This design was run with a modified .lib file in place of the original IHP SG13G2 PDK's. Gate delays, capacitances and power were changed (see the excerpt below), so these are not the results of the original IHP SG13G2. The PDK's .lef, .gds and wire RC files are unchanged.

[config.mk]
export PLATFORM = ihp-sg13g2
export DESIGN_NAME = knight_cmd_seq
export DESIGN_NICKNAME = d
export VERILOG_FILES = /design/src/rtl/knight_cmd_seq_pkg.sv /design/src/rtl/knight_cmd_seq_cmd_fifo.sv /design/src/rtl/knight_cmd_seq.sv
export SDC_FILE = /design/constraint.sdc
export NUM_CORES = 1
export LEC_CHECK = 0
export ABC_AREA = 1
export BUFFER_PORTS_ARGS = -buffer_cell sg13g2_buf_4
export CAP_MARGIN = 5
export CORE_MARGIN = 25
export CORE_UTILIZATION = 33
export CTS_BUF_LIST = sg13g2_buf_4 sg13g2_buf_8
export CTS_CLUSTER_SIZE = 4
export DETAILED_ROUTE_END_ITERATION = 10
export GPL_TIMING_DRIVEN = 0
export LIB_FILES = /design/modified/sg13g2_stdcell_typ_1p20V_25C.lib
export PLACE_DENSITY_LB_ADDON = 0.1
export SYNTH_ARGS = -nofsm -noshare
export SYNTH_HDL_FRONTEND = slang
export SYNTH_SLANG_ARGS = --single-unit
[constraint.sdc]
create_clock -name clk -period 2.1 [get_ports clk]
set_clock_uncertainty 0.05 [all_clocks]
set_input_delay 0.21 -clock clk [delete_from_list [all_inputs] [get_ports clk]]
set_output_delay 0.21 -clock clk [all_outputs]
set_load 0.005 [all_outputs]
[src/rtl/knight_cmd_seq_pkg.sv]
// Shared constants for the Knight command path: command words, headings,
// response bytes and the sequencer state encoding.
package knight_cmd_seq_pkg;

    localparam logic [15:0] CAL_GYRO  = 16'h2000;
    localparam logic [7:0]  HDG_NORTH = 8'h00;
    localparam logic [7:0]  HDG_WEST  = 8'h3F;
    localparam logic [7:0]  HDG_SOUTH = 8'h7F;
    localparam logic [7:0]  HDG_EAST  = 8'hBF;

    localparam logic [7:0]  ACK_POS   = 8'hA5;
    localparam logic [7:0]  ACK_NEG   = 8'h5A;

    typedef enum logic [2:0] {
        IDLE,
        ISSUE,
        WAIT_SNT,
        WAIT_RESP,
        FINISH,
        FAULT
    } seq_state_t;

    function automatic logic is_busy(input seq_state_t s);
        return (s == ISSUE) || (s == WAIT_SNT) || (s == WAIT_RESP);
    endfunction

endpackage

[src/rtl/knight_cmd_seq_cmd_fifo.sv]
// Circular command FIFO with occupancy count and a synchronous flush.
// A write while full is still taken when a read frees a slot in the same cycle.
module cmd_fifo #(
    parameter int DEPTH  = 16,
    parameter int DATA_W = 16
) (
    input  logic                       clk,
    input  logic                       rst,
    input  logic                       wr,
    input  logic [DATA_W-1:0]          wr_data,
    input  logic                       rd,
    input  logic                       flush,
    output logic [DATA_W-1:0]          rd_data,
    output logic                       full,
    output logic                       empty,
    output logic [$clog2(DEPTH):0]     count
);

    localparam int AW = $clog2(DEPTH);
    localparam int CW = AW + 1;

    logic [DATA_W-1:0] mem [DEPTH];
    logic [AW-1:0]     wr_ptr;
    logic [AW-1:0]     rd_ptr;
    logic              rd_ok;
    logic              wr_ok;

    assign full    = (count == CW'(DEPTH));
    assign empty   = (count == '0);
    assign rd_ok   = rd && !empty;
    assign wr_ok   = wr && (!full || rd_ok);
    assign rd_data = mem[rd_ptr];

    always_ff @(posedge clk) begin
        if (rst || flush) begin
            wr_ptr <= '0;
            rd_ptr <= '0;
            count  <= '0;
        end else begin
            if (wr_ok) wr_ptr <= wr_ptr + AW'(1);
            if (rd_ok) rd_ptr <= rd_ptr + AW'(1);
            count <= count + CW'(wr_ok) - CW'(rd_ok);
        end
    end

    // Storage is data only; the pointers define what is valid.
    always_ff @(posedge clk) begin
        if (wr_ok) mem[wr_ptr] <= wr_data;
    end

endmodule

[src/rtl/knight_cmd_seq.sv]
// Issues queued Knight commands to RemoteComm one at a time, waiting for
// the response byte of each before sending the next.
module knight_cmd_seq
    import knight_cmd_seq_pkg::*;
#(
    parameter int         DEPTH = 16,
    parameter int         TMO_W = 24,
    parameter logic [7:0] ACK   = 8'hA5
) (
    input  logic                   clk,
    input  logic                   rst,
    input  logic                   wr,
    input  logic [15:0]            wr_cmd,
    output logic                   full,
    output logic                   empty,
    input  logic                   start,
    input  logic                   abort,
    output logic [15:0]            cmd,
    output logic                   snd_cmd,
    input  logic                   cmd_snt,
    input  logic                   resp_rdy,
    input  logic [7:0]             resp,
    output logic                   busy,
    output logic                   done,
    output logic                   err,
    output logic [$clog2(DEPTH):0] err_idx,
    output logic [$clog2(DEPTH):0] ack_cnt
);

    localparam int CW = $clog2(DEPTH) + 1;

    seq_state_t        state;
    seq_state_t        state_nxt;
    logic [15:0]       head;
    logic [CW-1:0]     fifo_count;
    logic [CW-1:0]     issue_cnt;
    logic [TMO_W-1:0]  tmo;
    logic              tmo_last;
    logic              abort_pend;
    logic              abort_eff;
    logic              pop;
    logic              flush;
    logic              run_start;
    logic              done_now;
    logic              ack_hit;
    logic              fail;
    logic              tmo_load;
    logic [15:0]       cmd_p1;
    logic              vld_p1;

    cmd_fifo #(
        .DEPTH  (DEPTH),
        .DATA_W (16)
    ) u_fifo (
        .clk     (clk),
        .rst     (rst),
        .wr      (wr),
        .wr_data (wr_cmd),
        .rd      (pop),
        .flush   (flush),
        .rd_data (head),
        .full    (full),
        .empty   (empty),
        .count   (fifo_count)
    );

    assign busy      = is_busy(state);
    assign abort_eff = abort || abort_pend;
    assign tmo_last  = (tmo == TMO_W'(1));
    assign cmd       = cmd_p1;
    assign snd_cmd   = vld_p1;

    always_comb begin
        state_nxt = state;
        pop       = 1'b0;
        flush     = abort;
        run_start = 1'b0;
        done_now  = 1'b0;
        ack_hit   = 1'b0;
        fail      = 1'b0;
        tmo_load  = 1'b0;
        case (state)
            IDLE: begin
                // An abort in the same cycle wins over start.
                if (start && !abort) begin
                    if (!empty) begin
                        state_nxt = ISSUE;
                        run_start = 1'b1;
                    end else begin
                        done_now  = 1'b1;
                    end
                end
            end
            ISSUE: begin
                pop       = (fifo_count != '0);
                state_nxt = WAIT_SNT;
            end
            WAIT_SNT: begin
                if (cmd_snt) begin
                    if (abort_eff) begin
                        state_nxt = IDLE;
                    end else begin
                        state_nxt = WAIT_RESP;
                        tmo_load  = 1'b1;
                    end
                end
            end
            WAIT_RESP: begin
                if (resp_rdy) begin
                    ack_hit = (resp == ACK);
                    if (abort_eff) begin
                        state_nxt = IDLE;
                    end else if (resp == ACK) begin
                        state_nxt = empty ? FINISH : ISSUE;
                    end else begin
                        state_nxt = FAULT;
                        fail      = 1'b1;
                    end
                end else if (tmo_last) begin
                    state_nxt = abort_eff ? IDLE : FAULT;
                    fail      = !abort_eff;
                end
            end
            FINISH: begin
                state_nxt = IDLE;
                done_now  = 1'b1;
            end
            FAULT: begin
                state_nxt = IDLE;
                flush     = 1'b1;
            end
            default: state_nxt = IDLE;
        endcase
    end

    always_ff @(posedge clk) begin
        if (rst) begin
            state <= IDLE;
        end else begin
            state <= state_nxt;
        end
    end

    // Stage p1: command word and send strobe registered out of ISSUE.
    always_ff @(posedge clk) begin
        if (rst) begin
            vld_p1 <= 1'b0;
            cmd_p1 <= 16'h0000;
        end else begin
            vld_p1 <= (state == ISSUE);
            if (state == ISSUE) cmd_p1 <= head;
        end
    end

    always_ff @(posedge clk) begin
        if (rst) begin
            done       <= 1'b0;
            err        <= 1'b0;
            err_idx    <= '0;
            ack_cnt    <= '0;
            issue_cnt  <= '0;
            abort_pend <= 1'b0;
            tmo        <= '0;
        end else begin
            if (run_start) begin
                done      <= 1'b0;
                err       <= 1'b0;
                err_idx   <= '0;
                ack_cnt   <= '0;
                issue_cnt <= '0;
            end
            if (done_now)        done      <= 1'b1;
            if (state == FAULT)  err       <= 1'b1;
            if (ack_hit)         ack_cnt   <= ack_cnt + CW'(1);
            if (state == ISSUE)  issue_cnt <= issue_cnt + CW'(1);
            // issue_cnt already counts the failing command, hence the -1.
            if (fail)            err_idx   <= issue_cnt - CW'(1);

            if (state_nxt == IDLE)              abort_pend <= 1'b0;
            else if (abort && is_busy(state))   abort_pend <= 1'b1;

            if (tmo_load)                tmo <= '1;
            else if (state == WAIT_RESP) tmo <= tmo - TMO_W'(1);
        end
    end

endmodule

[ihp-sg13g2_excerpts/config.mk]
# From ihp-sg13g2/config.mk (excerpt)
# A value set with ?= is a default, which the design's own settings replace.
export DONT_USE_CELLS += \
sg13g2_lgcp_1 \
sg13g2_sighold \
sg13g2_slgcp_1 \
sg13g2_dfrbp_2
export CORE_MARGIN ?= 17.5
export PLACE_DENSITY ?= 0.65
export MIN_ROUTING_LAYER    ?= Metal2
export MAX_ROUTING_LAYER    ?= Metal5
[ihp-sg13g2_excerpts/tech.lef]
# From ihp-sg13g2/lef/sg13g2_tech.lef (excerpt)
LAYER Metal1
  TYPE ROUTING ;
  DIRECTION HORIZONTAL ;
  PITCH 0.42 ;
  WIDTH 0.16 ;
END Metal1
LAYER Metal2
  TYPE ROUTING ;
  DIRECTION VERTICAL ;
  PITCH 0.48 ;
  WIDTH 0.20 ;
END Metal2
LAYER Metal3
  TYPE ROUTING ;
  DIRECTION HORIZONTAL ;
  PITCH 0.42 ;
  WIDTH 0.20 ;
END Metal3
LAYER Metal4
  TYPE ROUTING ;
  DIRECTION VERTICAL ;
  PITCH 0.48 ;
  WIDTH 0.20 ;
END Metal4
LAYER Metal5
  TYPE ROUTING ;
  DIRECTION HORIZONTAL ;
  PITCH 0.42 ;
  WIDTH 0.20 ;
END Metal5
# From ihp-sg13g2/lef/sg13g2_stdcell.lef (excerpt)
SITE CoreSite
  CLASS CORE ;
  SIZE 0.48 BY 3.78 ;
END CoreSite
[ihp-sg13g2_excerpts/setRC.tcl]
# From ihp-sg13g2/setRC.tcl (excerpt)
# kohm/um and pF/um, for estimates until the routed wires are extracted.
set_layer_rc -layer Metal2 -resistance 2.53519E-03 -capacitance 1.69121E-04
set_layer_rc -layer Metal3 -resistance 1.54329E-03 -capacitance 1.82832E-04
set_layer_rc -layer Metal4 -resistance 6.31424E-04 -capacitance 1.66454E-04
set_layer_rc -layer Metal5 -resistance 6.84051E-04 -capacitance 8.57431E-05
set_wire_rc -signal -resistance 2.07259E-03 -capacitance 1.73072E-04
set_wire_rc -clock -resistance 2.48603E-03 -capacitance 1.44812E-04
[ihp-sg13g2_excerpts/modified/cells.lib]
/* modified .lib: these are not the original PDK's values */
/* An excerpt, not the whole library; the values are the modified ones that the flow read. Cells:
   for some kinds of gate, the type with the most total area after synthesis (run 1). It also covers
   part of the worst setup path after layout (run 1). Delay tables are given for some arcs of that
   path, cut to the rows and columns near its slews and loads. The other tables are samples, cut to
   their first index points. Everything else is left out. */
/* /design/modified/sg13g2_stdcell_typ_1p20V_25C.lib (modified) */
library (sg13g2_stdcell_typ_1p20V_25C) {
  delay_model : table_lookup;
  capacitive_load_unit (1,pf);
  leakage_power_unit : "1pW";
  time_unit : "1ns";
  voltage_unit : "1V";
  nom_voltage : 1.2;
  power_lut_template (POWER_7x7ds1) {
    variable_1 : input_transition_time;
    variable_2 : total_output_net_capacitance;
  }
  lu_table_template (TIMING_DELAY_7x7ds1) {
    variable_1 : input_net_transition;
    variable_2 : total_output_net_capacitance;
  }
  power_lut_template (passive_POWER_7x1ds1) {
    variable_1 : input_transition_time;
  }
  cell (sg13g2_a21oi_1) {
    area : 9.072;
    cell_leakage_power : 59.528;
    pin (Y) {
      direction : "output";
      function : "!((A1*A2)+B1)";
      timing () {
        related_pin : "A1";
        timing_sense : negative_unate;
        timing_type : combinational;
        cell_rise (TIMING_DELAY_7x7ds1) {
          index_1 ("0.0186, 0.0966, 0.174");
          index_2 ("0.001, 0.0234, 0.039");
          values ( \
            "0.0835002, 0.318091, 0.47835", \
            "0.129313, 0.375868, 0.536882", \
            "0.154391, 0.424445, 0.587507" \
          );
        }
      }
    }
    pin (A1) {
      direction : "input";
      capacitance : 0.00235086;
    }
    pin (A2) {
      direction : "input";
      capacitance : 0.0023786;
    }
    pin (B1) {
      direction : "input";
      capacitance : 0.00224507;
    }
  }
  cell (sg13g2_buf_1) {
    area : 7.2576;
    cell_leakage_power : 70.6029;
    pin (X) {
      direction : "output";
      function : "A";
    }
    pin (A) {
      direction : "input";
      capacitance : 0.00187861;
    }
  }
  cell (sg13g2_buf_16) {
    area : 45.36;
    pin (X) {
      direction : "output";
      function : "A";
      timing () {
        related_pin : "A";
        timing_sense : positive_unate;
        timing_type : combinational;
        cell_fall (TIMING_DELAY_7x7ds1) {
          index_1 ("0.0186, 0.0966, 0.174");
          index_2 ("0.001, 0.3744");
          values ( \
            "0.068804, 0.14122", \
            "0.109171, 0.182998", \
            "0.135973, 0.212026" \
          );
        }
      }
    }
    pin (A) {
      direction : "input";
      capacitance : 0.0141514;
    }
  }
  cell (sg13g2_dfrbpq_1) {
    area : 48.9888;
    cell_leakage_power : 393.097;
    pin (Q) {
      direction : "output";
      function : "IQ";
    }
    pin (CLK) {
      direction : "input";
      capacitance : 0.00232653;
      internal_power () {
        rise_power (passive_POWER_7x1ds1) {
          index_1 ("0.0186, 0.0966, 0.174");
          values ( \
            "0.0119305, 0.0115133, 0.0115419" \
          );
        }
      }
    }
    pin (D) {
      direction : "input";
      capacitance : 0.00119248;
    }
    pin (RESET_B) {
      direction : "input";
      capacitance : 0.00427279;
    }
    ff (IQ,IQN) {
      clear : "RESET_B'";
      clocked_on : "CLK";
      next_state : "D";
    }
  }
  cell (sg13g2_dfrbpq_2) {
    area : 50.8032;
    pin (Q) {
      direction : "output";
      function : "IQ";
      timing () {
        related_pin : "CLK";
        timing_sense : non_unate;
        timing_type : rising_edge;
        cell_rise (TIMING_DELAY_7x7ds1) {
          index_1 ("0.0186, 0.0966");
          index_2 ("0.001, 0.0468");
          values ( \
            "0.301462, 0.430641", \
            "0.36905, 0.498213" \
          );
        }
      }
    }
    pin (CLK) {
      direction : "input";
      capacitance : 0.00233441;
    }
    pin (D) {
      direction : "input";
      capacitance : 0.00119556;
    }
    pin (RESET_B) {
      direction : "input";
      capacitance : 0.0043098;
    }
    ff (IQ,IQN) {
      clear : "RESET_B'";
      clocked_on : "CLK";
      next_state : "D";
    }
  }
  cell (sg13g2_inv_1) {
    area : 5.4432;
    cell_leakage_power : 59.853;
    pin (Y) {
      direction : "output";
      function : "!(A)";
    }
    pin (A) {
      direction : "input";
      capacitance : 0.00235131;
    }
  }
  cell (sg13g2_inv_2) {
    area : 7.2576;
    pin (Y) {
      direction : "output";
      function : "!(A)";
      timing () {
        related_pin : "A";
        timing_sense : negative_unate;
        timing_type : combinational;
        cell_fall (TIMING_DELAY_7x7ds1) {
          index_1 ("0.0186, 0.0966, 0.174");
          index_2 ("0.001, 0.0468, 0.078");
          values ( \
            "0.0295878, 0.12255, 0.181527", \
            "0.058513, 0.200496, 0.265118", \
            "0.0734654, 0.258535, 0.334497" \
          );
        }
      }
    }
    pin (A) {
      direction : "input";
      capacitance : 0.0046534;
    }
  }
  cell (sg13g2_nand2_1) {
    area : 7.2576;
    cell_leakage_power : 66.6214;
    pin (Y) {
      direction : "output";
      function : "!(A*B)";
      internal_power () {
        related_pin : "B";
        rise_power (POWER_7x7ds1) {
          index_1 ("0.0186, 0.0966");
          index_2 ("0.001, 0.0234, 0.039");
          values ( \
            "0.00138107, 0.00148553, 0.00146805", \
            "0.00127306, 0.00138915, 0.00139283" \
          );
        }
      }
    }
    pin (A) {
      direction : "input";
      capacitance : 0.00216445;
    }
    pin (B) {
      direction : "input";
      capacitance : 0.00223359;
    }
  }
  cell (sg13g2_nand3_1) {
    area : 9.072;
    pin (Y) {
      direction : "output";
      function : "!(A*B*C)";
      timing () {
        related_pin : "A";
        timing_sense : negative_unate;
        timing_type : combinational;
        cell_fall (TIMING_DELAY_7x7ds1) {
          index_1 ("0.0186, 0.0966, 0.174");
          index_2 ("0.001, 0.0234, 0.039");
          values ( \
            "0.047444, 0.194662, 0.29517", \
            "0.0749742, 0.234447, 0.335528", \
            "0.0924839, 0.272515, 0.375596" \
          );
        }
      }
    }
    pin (A) {
      direction : "input";
      capacitance : 0.00215983;
    }
    pin (B) {
      direction : "input";
      capacitance : 0.00225712;
    }
    pin (C) {
      direction : "input";
      capacitance : 0.00223438;
    }
  }
  cell (sg13g2_nor2_1) {
    area : 7.2576;
    cell_leakage_power : 77.1189;
    pin (Y) {
      direction : "output";
      function : "!(A+B)";
    }
    pin (A) {
      direction : "input";
      capacitance : 0.00270621;
    }
    pin (B) {
      direction : "input";
      capacitance : 0.00259796;
    }
  }
  cell (sg13g2_nor3_2) {
    area : 16.3296;
    pin (Y) {
      direction : "output";
      function : "!(A+B+C)";
      timing () {
        related_pin : "B";
        timing_sense : negative_unate;
        timing_type : combinational;
        cell_rise (TIMING_DELAY_7x7ds1) {
          index_1 ("0.0186, 0.0966");
          index_2 ("0.001, 0.0468, 0.078");
          values ( \
            "0.0815189, 0.339438, 0.512373", \
            "0.112447, 0.376095, 0.549713" \
          );
        }
      }
    }
    pin (A) {
      direction : "input";
      capacitance : 0.00512612;
    }
    pin (B) {
      direction : "input";
      capacitance : 0.0051191;
    }
    pin (C) {
      direction : "input";
      capacitance : 0.00495895;
    }
  }
  cell (sg13g2_o21ai_1) {
    area : 9.072;
    cell_leakage_power : 64.5864;
    pin (Y) {
      direction : "output";
      function : "!((A1+A2)*B1)";
      timing () {
        related_pin : "A2";
        timing_sense : negative_unate;
        timing_type : combinational;
        cell_rise (TIMING_DELAY_7x7ds1) {
          index_1 ("0.0186, 0.0966, 0.174");
          index_2 ("0.001, 0.0234");
          values ( \
            "0.104686, 0.387292", \
            "0.157336, 0.451066", \
            "0.19429, 0.513363" \
          );
        }
      }
      internal_power () {
        related_pin : "B1";
        rise_power (POWER_7x7ds1) {
          index_1 ("0.0186, 0.0966");
          index_2 ("0.001, 0.0234");
          values ( \
            "0.00188149, 0.00245205", \
            "0.0017111, 0.00218983" \
          );
        }
      }
    }
    pin (A1) {
      direction : "input";
      capacitance : 0.00316926;
    }
    pin (A2) {
      direction : "input";
      capacitance : 0.00314016;
    }
    pin (B1) {
      direction : "input";
      capacitance : 0.00301705;
    }
  }
  cell (sg13g2_or2_1) {
    area : 9.072;
    cell_leakage_power : 81.5754;
    pin (X) {
      direction : "output";
      function : "(A+B)";
      timing () {
        related_pin : "A";
        timing_sense : positive_unate;
        timing_type : combinational;
        cell_rise (TIMING_DELAY_7x7ds1) {
          index_1 ("0.0186, 0.0966, 0.174");
          index_2 ("0.001, 0.0234, 0.039");
          values ( \
            "0.0851137, 0.184735, 0.250319", \
            "0.141231, 0.241642, 0.307306", \
            "0.17742, 0.279145, 0.344747" \
          );
        }
      }
    }
    pin (A) {
      direction : "input";
      capacitance : 0.00170344;
    }
    pin (B) {
      direction : "input";
      capacitance : 0.00158501;
    }
  }
  cell (sg13g2_tiehi) {
    area : 7.2576;
    cell_leakage_power : 29.033;
    pin (L_HI) {
      direction : "output";
      function : "1";
    }
  }
  cell (sg13g2_xnor2_1) {
    area : 14.5152;
    cell_leakage_power : 206.453;
    pin (Y) {
      direction : "output";
      function : "!(A^B)";
      timing () {
        related_pin : "A";
        timing_sense : non_unate;
        timing_type : combinational;
        cell_rise (TIMING_DELAY_7x7ds1) {
          index_1 ("0.0186, 0.0966");
          index_2 ("0.001, 0.0234");
          values ( \
            "0.056028, 0.192007", \
            "0.0843959, 0.22514" \
          );
        }
      }
    }
    pin (A) {
      direction : "input";
      capacitance : 0.00511583;
    }
    pin (B) {
      direction : "input";
      capacitance : 0.00463036;
    }
  }
}
# results with the modified .lib
---- Cells and area after synthesis (run 1), for the excerpt's cell types ----
cells by type
  library cell      number  total area (um2)
  dfrbpq_1          331     16215.3
  nand2_1           513     3723.1
  o21ai_1           209     1896.0
  nand3_1           157     1424.3
  nor2_1            146     1059.6
  inv_1             193     1050.5
  a21oi_1           102     925.3
  buf_1             88      638.7
  xnor2_1           7       101.6
  nor3_2            4       65.3
  inv_2             3       21.8
  or2_1             1       9.1
  tiehi             1       7.3
  other types (14)  264     2801.4
  total             2019    29939.4

---- Slew, load and delay along the final worst setup path (run 1) ----
Extracted parasitics: loads include the wires, and delays are computed at the effective capacitance, not at the whole load.
launch
  path type ............................... reg-to-reg
  launch clock arrival .................... 0.3979 ns
arcs
  library cell  arc       transitions   wire delay to the input (ns)  input slew (ns)  output load (pF)  arc delay (ns)  output arrival (ns)
  dfrbpq_2      CLK -> Q  rise -> rise  0.0000                        0.0249           0.0084            0.3279          0.7258
  inv_2         A -> Y    rise -> fall  0.0001                        0.0577           0.0069            0.0591          0.7849
  nor3_2        B -> Y    fall -> rise  0.0001                        0.0389           0.0067            0.1217          0.9067
  buf_2         A -> X    rise -> rise  0.0000                        0.0991           0.0227            0.1392          1.0459
  nor2_2        B -> Y    rise -> fall  0.0009                        0.0631           0.0069            0.0515          1.0982
  nor2b_2       A -> Y    fall -> rise  0.0001                        0.0435           0.0177            0.1114          1.2097
  buf_2         A -> X    rise -> rise  0.0005                        0.1138           0.0141            0.1300          1.3401
  buf_8         A -> X    rise -> rise  0.0001                        0.0461           0.0325            0.0887          1.4290
  buf_8         A -> X    rise -> rise  0.0006                        0.0325           0.0073            0.0709          1.5006
  nand3_1       A -> Y    rise -> fall  0.0001                        0.0196           0.0275            0.2211          1.7217
  buf_2         A -> X    fall -> fall  0.0014                        0.2799           0.0187            0.1856          1.9087
  buf_8         A -> X    fall -> fall  0.0003                        0.0531           0.0239            0.0954          2.0043
  buf_16        A -> X    fall -> fall  0.0005                        0.0275           0.0374            0.0803          2.0852
  buf_16        A -> X    fall -> fall  0.0006                        0.0250           0.0539            0.0822          2.1680
  o21ai_1       A2 -> Y   fall -> rise  0.0007                        0.0279           0.0084            0.2049          2.3735
at the end point
  arrival time ............................ 2.3736 ns
  data required time ...................... 2.1078 ns
  setup slack ............................. -0.2658 ns

# results with the modified .lib
==> impl_metrics.ini, run 1 <==
[global_routing]
grt.total_usage_pct = 9.354
overflow = 0
grt_first_pass_wirelength_um = 124300
antenna_found_initial = 0
grt_max_degree = 17
grt_pass1_vias = 15160

[power]
leakagePower_nw = 1774
peakVddDrop_v = 0.009292
power_density_nw_per_um2 = 360.3

[place]
dp_hpwl_um = 67210
numPortBuffers = 46
gp_congestion = 0.4905

[cts]
cts_max_path_buffers = 3
clkSinkCount = 331
numCtsBuffers = 100
root_buffer = buf_8
insertion_delay_ns = 0.40
cts_tree = done
h-tree-depth = 4
clkSlewWorstSetupHoldPaths_ns = 0.03

[worst_hold_path]
min_path_cells = 2
hold_path.class = input port to flip-flop
min_from = rst

[setup_path]
crit_fanout = 8
cp-start-kind = flip-flop
regToRegStartpoint = state[0]
critPathRequiredTime_ns = 2.11
endpoint_kind = flip-flop
ff2ff_path_depth = 14
critPathKind = flip-flop to flip-flop
arrival_ns = 2.37
startpoint = state[0]

[synthesis]
yosysSeqAreaShare_pct = 54.16
synth_area_um2 = 29940
synth.top_cell.area_share_pct = 54.16
ys_top_cells_by_area = dfrbpq_1, nand2_1, o21ai_1
avgSynthCellArea_um2 = 14.83
ys_ff_latch = 331
synth.distinct_cells = 27
yosys_warnings = 1
synth_top_cell_by_area = dfrbpq_1
syn_inst = 2019

[sta]
fanout_violations = 1
setup_viol = 104
fin_crit_sh_pct = 112.7
fmax_mhz = 422.7
fin_crit_ns = 2.366
worst_slew_pin_slew_ns = 0.7152
hold_viol = 0
rsz0062_at_grt = true
hold_ws_ns = 0.08991
max_slew_margin_pct = 71.48
maxSlewViolCount = 0
setup_slack_ns = -0.2658

[finish]
num-nets-final = 2750
nFillCells = 5469
multi_input_area_um2 = 11670
area_growth_syn_to_layout_pct = 36.50
num_antenna_cells = 0
mostFrequentLayoutCell = nand2_1
final_cell_mix = nand2_1, tiehi, dfrbpq_1
fin_util_pct = 45.55
seq_area_um2 = 16230
drive_above_1_share_pct = 19.70

[routing]
wire_per_inst_um = 32.37
drt.antenna.violating_nets = 0
first_pass_iters = 5
route.detailed.drc = 0
viasPerCell = 5.590
routed_wl_um = 88390
drtIter0Drc = 914
via_count = 15270

[die]
die_x_um = 351.2
dieArea_um2 = 123300
ios = 63
num_tap_cells = 0
start_util_pct = 33.37
die_h_um = 351.2
fp-row-count = 79
coreArea_um2 = 89730

[run_status]
status = complete, but fails checks
violations = fanout limit, setup timing

[run]
maxCapViolCount = 0
flip-flops by register name (all words and copies together), names as in the netlist, 3 cells and up:
| register | flops |
|---|---|
| issue_cnt | 5 |
| ack_cnt | 5 |
| state | 3 |
| err_idx | 5 |
| u_fifo.rd_ptr | 4 |
| u_fifo.wr_ptr | 4 |
| cmd | 16 |
| u_fifo.mem | 256 |
| tmo | 24 |
| u_fifo.count | 5 |
worst max-delay path, cell delays in order (launching register included):
cell and delay [ns]:
dfrbpq_2 0.33, inv_2 0.06, nor3_2 0.12, buf_2 0.14, nor2_2 0.05, nor2b_2 0.11, buf_2 0.13, buf_8 0.09
buf_8 0.07, nand3_1 0.22, buf_2 0.19, buf_8 0.10, buf_16 0.08, buf_16 0.08, o21ai_1 0.20
layout make-up:
type | instances | area share, %
buffer | 150 | 5.257
clock buffer | 113 | 6.522
clock inverter | 1 | 0.01332
inverter | 198 | 2.784
multi-input combinational | 1334 | 28.55
sequential | 331 | 39.70
tie | 331 | 5.878
timing repair buffer | 273 | 11.29
stage by stage:
step,cell area [µm²],instances,setup WS [ns],setup TNS (ns),total power [mW]
after floorplan,32330,2349,0.4224,0,9.713
after global placement,33000,2395,-0.9443,-76.60,9.922
after detailed placement,33920,2521,-1.141,-139.71,9.950
after CTS,39490,2694,-0.4062,-12.00,14.73
after global routing,40870,2731,-0.4192,-41.28,15.16
final,40870,2731,-0.2658,-12.04,14.72
per-layer routing:
metal   wire length (µm)  global-route usage, %
Metal4              3197                 0.2100
Metal5                40                0.08340
Metal3             40620                  15.90
Metal2             44530                  21.77
path summary, 6_finish.rpt:
kind,endpoint,slack (ns)
setup / recovery,u_fifo.mem[2][14],-0.27
hold / removal,tmo[23],0.09
setup reg to reg,u_fifo.mem[2][14],-0.27
hold reg to reg,u_fifo.mem[0][3],0.44
synth_stat cells, drive strengths merged:
| master | number |
|---|---|
| nand2 | 517 |
| dfrbpq | 331 |
| o21ai | 209 |
| inv | 198 |
| nand3 | 157 |
| buf | 155 |
| nor2 | 148 |
| a21oi | 102 |
| nand4 | 71 |
| nand2b | 67 |
| nor2b | 22 |
| nor3 | 19 |
| nand3b | 7 |
| xnor2 | 7 |
| a21o | 2 |
| a221oi | 2 |
| xor2 | 2 |
| nor4 | 1 |
| or2 | 1 |
| tiehi | 1 |
cell families after synthesis:
group / count (synthesis) / synth area share (%)
AND/OR/NAND/NOR: 1010 / 27.27
buffers and inverters: 353 / 8.509
flip-flops: 331 / 54.16
AO/OA/AOI/OAI: 315 / 9.605
XOR/XNOR: 9 / 0.4363
other: 1 / 0.02424
power breakdown:
group,switching (mW),internal (mW)
logic,0.399,0.203
clock network,1.93,2.82
registers,0.0671,9.31
total,2.39,12.3
timing repair:
| item | CTS | global route |
|---|---|---|
| pin swaps | 51 | 59 |
| setup buffers | 66 | 42 |
| resized for setup | 380 | 176 |
| hold buffers | 0 | 0 |
| endpoints found under the setup margin | 278 | 289 |
No activity file was read; power rests on OpenSTA's default activity.
==> run 2: changes to the inputs <==
--- a/config.mk
+++ b/config.mk
@@ -16,6 +16,7 @@
 export GPL_TIMING_DRIVEN = 0
 export LIB_FILES = /design/modified/sg13g2_stdcell_typ_1p20V_25C.lib
 export PLACE_DENSITY_LB_ADDON = 0.1
+export RECOVER_POWER = 25
 export SYNTH_ARGS = -nofsm -noshare
 export SYNTH_HDL_FRONTEND = slang
 export SYNTH_SLANG_ARGS = --single-unit
# results with the modified .lib
==> impl_metrics.ini, run 2 (synthesis gave the netlist of run 1 again) <==
[sta]
maxSlewViolCount = 0
fin_crit_ns = 2.343
worst_slew_pin_slew_ns = 0.7095
max_slew_margin_pct = 71.70
hold_viol = 0
fmax_mhz = 426.9
setup_slack_ns = -0.2426
fin_crit_sh_pct = 111.6
rsz0062_at_grt = true
fanout_violations = 1
setup_viol = 104
tns_ns = -12.31

[finish]
final_cell_mix = nand2_1, tiehi, dfrbpq_1
num_antenna_cells = 0
fin_cells = 2731
regMostFlops = u_fifo.mem
drive_above_1_share_pct = 18.64
area_growth_syn_to_layout_pct = 36.43
num-nets-final = 2750
fin_util_pct = 45.52
largest_reg_flops = 256
mostFrequentLayoutCell = nand2_1

[die]
start_util_pct = 33.37
coreArea_um2 = 89730
die_h_um = 351.2
fp-row-count = 79
die_x_um = 351.2
dieArea_um2 = 123300
num_tap_cells = 0
ios = 63

[setup_path]
critPathRequiredTime_ns = 2.12
crit_fanout = 8
endpoint_kind = flip-flop
cp-start-kind = flip-flop
arrival_ns = 2.36
critPathKind = flip-flop to flip-flop
ff2ff_path_depth = 14

[cts]
numCtsBuffers = 100
holdBufCountCts = 0
clkSlewWorstSetupHoldPaths_ns = 0.03
cts_tree = done
insertion_delay_ns = 0.40
clkSinkCount = 331
cts_max_path_buffers = 3
root_buffer = buf_8
h-tree-depth = 4

[power]
power_density_nw_per_um2 = 360.5
switchingPower_mw = 2.393
p_int_mw = 12.33
p_clk_share_pct = 32.3
peakVddDrop_v = 0.009292
p_comb_share_pct = 4.1
p_sw_share_pct = 16.25
leakagePower_nw = 1771
p_seq_share_pct = 63.7

[routing]
viasPerCell = 5.578
route.detailed.drc = 0
first_pass_iters = 5
drt.antenna.violating_nets = 0
drtIter0Drc = 865
wire_per_inst_um = 32.40
via_count = 15230
routed_wl_um = 88490

[worst_hold_path]
min_path_cells = 2
hold_path.class = input port to flip-flop

[global_routing]
grt.total_usage_pct = 9.354
grt_max_degree = 17
overflow = 0
antenna_found_initial = 0
grt_pass1_vias = 15160
grt_first_pass_wirelength_um = 124300

[run_status]
status = complete, but fails checks
violations = fanout limit, setup timing

[place]
numPortBuffers = 46
gp_congestion = 0.4905
place_inst = 2521
dp_hpwl_um = 67210

[run]
maxCapViolCount = 0
run 2: power by group through the flow:
| stage | Clock, mW | Sequential [mW] | Combinational (mW) |
|---|---|---|---|
| after floorplan | 0 | 9.42 | 0.295 |
| after global placement | 0 | 9.44 | 0.485 |
| after detailed placement | 0 | 9.44 | 0.511 |
| after CTS | 4.78 | 9.37 | 0.579 |
| after global routing | 5.10 | 9.39 | 0.677 |
| final | 4.75 | 9.37 | 0.600 |
run 2: final timing paths:
kind | slack [ns] | endpoint | start
setup / recovery | -0.24 | u_fifo.mem[2][14] | state[0]
hold / removal | 0.09 | tmo[23] | rst
setup reg to reg | -0.24 | u_fifo.mem[2][14] | state[0]
hold reg to reg | 0.44 | u_fifo.mem[0][3] | u_fifo.mem[0][3]
run 2: metal layers:
metal	vias up	wire, µm	part of all wire, %	GRT usage [%]
Metal3	347	40610	46	15.90
Metal4	2	2966	3.4	0.2100
Metal1	7870	-	-	-
Metal2	7015	44900	51	21.77
Metal5	-	12	0.014	0.08340
run 2: metrics by stage:
step / hold slack, ns / setup slack, ns / power [mW] / area (µm²)
2_1_floorplan: 0.3565 / 0.4224 / 9.713 / 32330
3_3_place_gp: 0.4278 / -0.9443 / 9.922 / 33000
3_5_place_dp: 0.4297 / -1.141 / 9.950 / 33920
4_1_cts: 0.04908 / -0.4062 / 14.73 / 39490
5_1_grt: 0.04720 / -0.4192 / 15.16 / 40850
6_report: 0.09034 / -0.2426 / 14.72 / 40850
run 2: layout make-up:
cell class                 instances  area [µm²]
fill                            5471       48880
sequential                       331       16230
multi-input combinational       1334       11670
timing repair buffer             273        4594
clock buffer                     113        2665
tie                              331        2402
buffer                           150        2148
inverter                         198        1138
clock inverter                     1       5.443
run 2: what timing repair did:
item                                    CTS  global route
pin swaps                                51            59
setup buffers                            66            42
endpoints found under the setup margin  278           289
resized for setup                       380           176
run 2: worst max-delay path: stages, from the launching register on:
cell	delay, ns
dfrbpq_2	0.33
inv_2	0.06
nor3_2	0.12
buf_2	0.14
nor2_2	0.05
nor2b_2	0.11
buf_2	0.13
buf_8	0.09
buf_8	0.07
nand3_1	0.22
buf_2	0.18
buf_8	0.10
buf_16	0.08
buf_16	0.08
o21ai_1	0.19
==> run 3: changes to the inputs <==
--- a/config.mk
+++ b/config.mk
@@ -16,7 +16,7 @@
 export GPL_TIMING_DRIVEN = 0
 export LIB_FILES = /design/modified/sg13g2_stdcell_typ_1p20V_25C.lib
 export PLACE_DENSITY_LB_ADDON = 0.1
-export RECOVER_POWER = 25
+export RECOVER_POWER = 100
 export SYNTH_ARGS = -nofsm -noshare
 export SYNTH_HDL_FRONTEND = slang
 export SYNTH_SLANG_ARGS = --single-unit
# results with the modified .lib
==> impl_metrics.ini, run 3 (synthesis gave the netlist of run 1 again) <==
[run_status]
status = complete, but fails checks
violations = fanout limit, setup timing

[finish]
final_area_um2 = 40780
regMostFlops = u_fifo.mem
nFillCells = 5480
num_antenna_cells = 0
final_cell_mix = nand2_1, tiehi, dfrbpq_1
mostFrequentLayoutCell = nand2_1
largest_reg_flops = 256
area_growth_syn_to_layout_pct = 36.22
drive_above_1_share_pct = 18.09
seq_area_um2 = 16220
multi_input_area_um2 = 11650
num-nets-final = 2750

[setup_path]
critPathRequiredTime_ns = 2.11
critPathKind = flip-flop to flip-flop
endpoint_kind = flip-flop
cp-start-kind = flip-flop
arrival_ns = 2.38
crit_fanout = 8

[sta]
fanout_violations = 1
rsz0062_at_grt = true
fmax_mhz = 422.4
maxSlewViolCount = 0
tns_ns = -13.04
max_slew_margin_pct = 73.35
fin_crit_sh_pct = 112.7
setup_viol = 137
fin_crit_ns = 2.367
hold_ws_ns = 0.08933
worst_slew_pin_slew_ns = 0.6681
hold_viol = 0
setup_slack_ns = -0.2671

[place]
post-place-ws_ns = -1.141
gp_congestion = 0.4905
dp_hpwl_um = 67210
place_area_um2 = 33920
numPortBuffers = 46

[routing]
viasPerCell = 5.601
metal4_length_um = 3252
first_pass_iters = 5
routed_wl_um = 88470
drtIter0Drc = 872
drt.antenna.violating_nets = 0
via_count = 15300
wl_metal2_um = 44580
route.detailed.drc = 0
wire_per_inst_um = 32.40
wl_metal3_um = 40590

[power]
p_sw_share_pct = 16.25
power_density_nw_per_um2 = 361.0
total_power_mw = 14.72
switchingPower_mw = 2.393
peakVddDrop_v = 0.009291
p_comb_share_pct = 4.1
p_seq_share_pct = 63.7
leakagePower_nw = 1771
p_clk_share_pct = 32.3
p_int_mw = 12.33

[die]
dieArea_um2 = 123300
ios = 63
fp-row-count = 79
coreArea_um2 = 89730
start_util_pct = 33.37
die_x_um = 351.2
num_tap_cells = 0
die_h_um = 351.2

[global_routing]
grt_pass1_vias = 15160
grt_first_pass_wirelength_um = 124300
antenna_found_initial = 0
grt_max_degree = 17
grt.total_usage_pct = 9.354
overflow = 0

[cts]
numCtsBuffers = 100
cts_max_path_buffers = 3
root_buffer = buf_8
clkSinkCount = 331
cts_tree = done
holdBufCountCts = 0
clkSlewWorstSetupHoldPaths_ns = 0.03
h-tree-depth = 4
insertion_delay_ns = 0.40

[worst_hold_path]
hold_path.class = input port to flip-flop

[run]
maxCapViolCount = 0
-- run 3: metrics by stage --
step	instances	util (%)
after floorplan	2349	-
after global placement	2395	36.78
after detailed placement	2521	37.80
after CTS	2694	44.00
after global routing	2731	45.45
final	2731	45.45
-- run 3: metal layers --
metal,share of wire (%),global-route usage [%]
Metal2,50,21.77
Metal3,46,15.90
Metal4,3.7,0.2100
Metal5,0.060,0.08340
-- run 3: critical path, stage by stage (launching register included) --
cell and delay [ns]:
dfrbpq_2 0.33, inv_2 0.06, nor3_2 0.12, buf_2 0.14, nor2_2 0.05, nor2b_2 0.11
buf_2 0.13, buf_8 0.09, buf_8 0.07, nand3_1 0.23, buf_2 0.19, buf_8 0.10
buf_16 0.08, buf_16 0.08, o21ai_1 0.20
-- run 3: worst paths after layout --
path,endpoint,startpoint,depth (start not counted),slack [ns]
worst max-delay path,u_fifo.mem[2][14],state[0],14,-0.27
worst min-delay path,tmo[23],rst,2,0.09
worst max register to register,u_fifo.mem[2][14],state[0],14,-0.27
worst min register to register,u_fifo.mem[0][3],u_fifo.mem[0][3],2,0.44
-- run 3: final cells by class --
type,instances,area share (%)
clock buffers,113,6.535
multi-input cells,1334,28.57
clock inverters,1,0.01335
plain buffers,150,5.201
flip-flops and latches,331,39.78
inverters,198,2.767
tie cells,331,5.890
repair buffers,273,11.24
-- run 3: power groups by stage --
| stage | clock (mW) | combinational (mW) | sequential, mW |
|---|---|---|---|
| 4_1_cts | 4.78 | 0.579 | 9.37 |
| 3_3_place_gp | 0 | 0.485 | 9.44 |
| 3_5_place_dp | 0 | 0.511 | 9.44 |
| 5_1_grt | 5.10 | 0.676 | 9.39 |
| 2_1_floorplan | 0 | 0.295 | 9.42 |
| 6_report | 4.75 | 0.598 | 9.37 |
-- run 3: repair_timing --
| action | in CTS | in global routing |
|---|---|---|
| resized for setup | 380 | 176 |
| setup buffers | 66 | 42 |
| setup endpoints to repair | 278 | 289 |
| hold endpoints to repair | 0 | 0 |
| pin swaps | 51 | 59 |
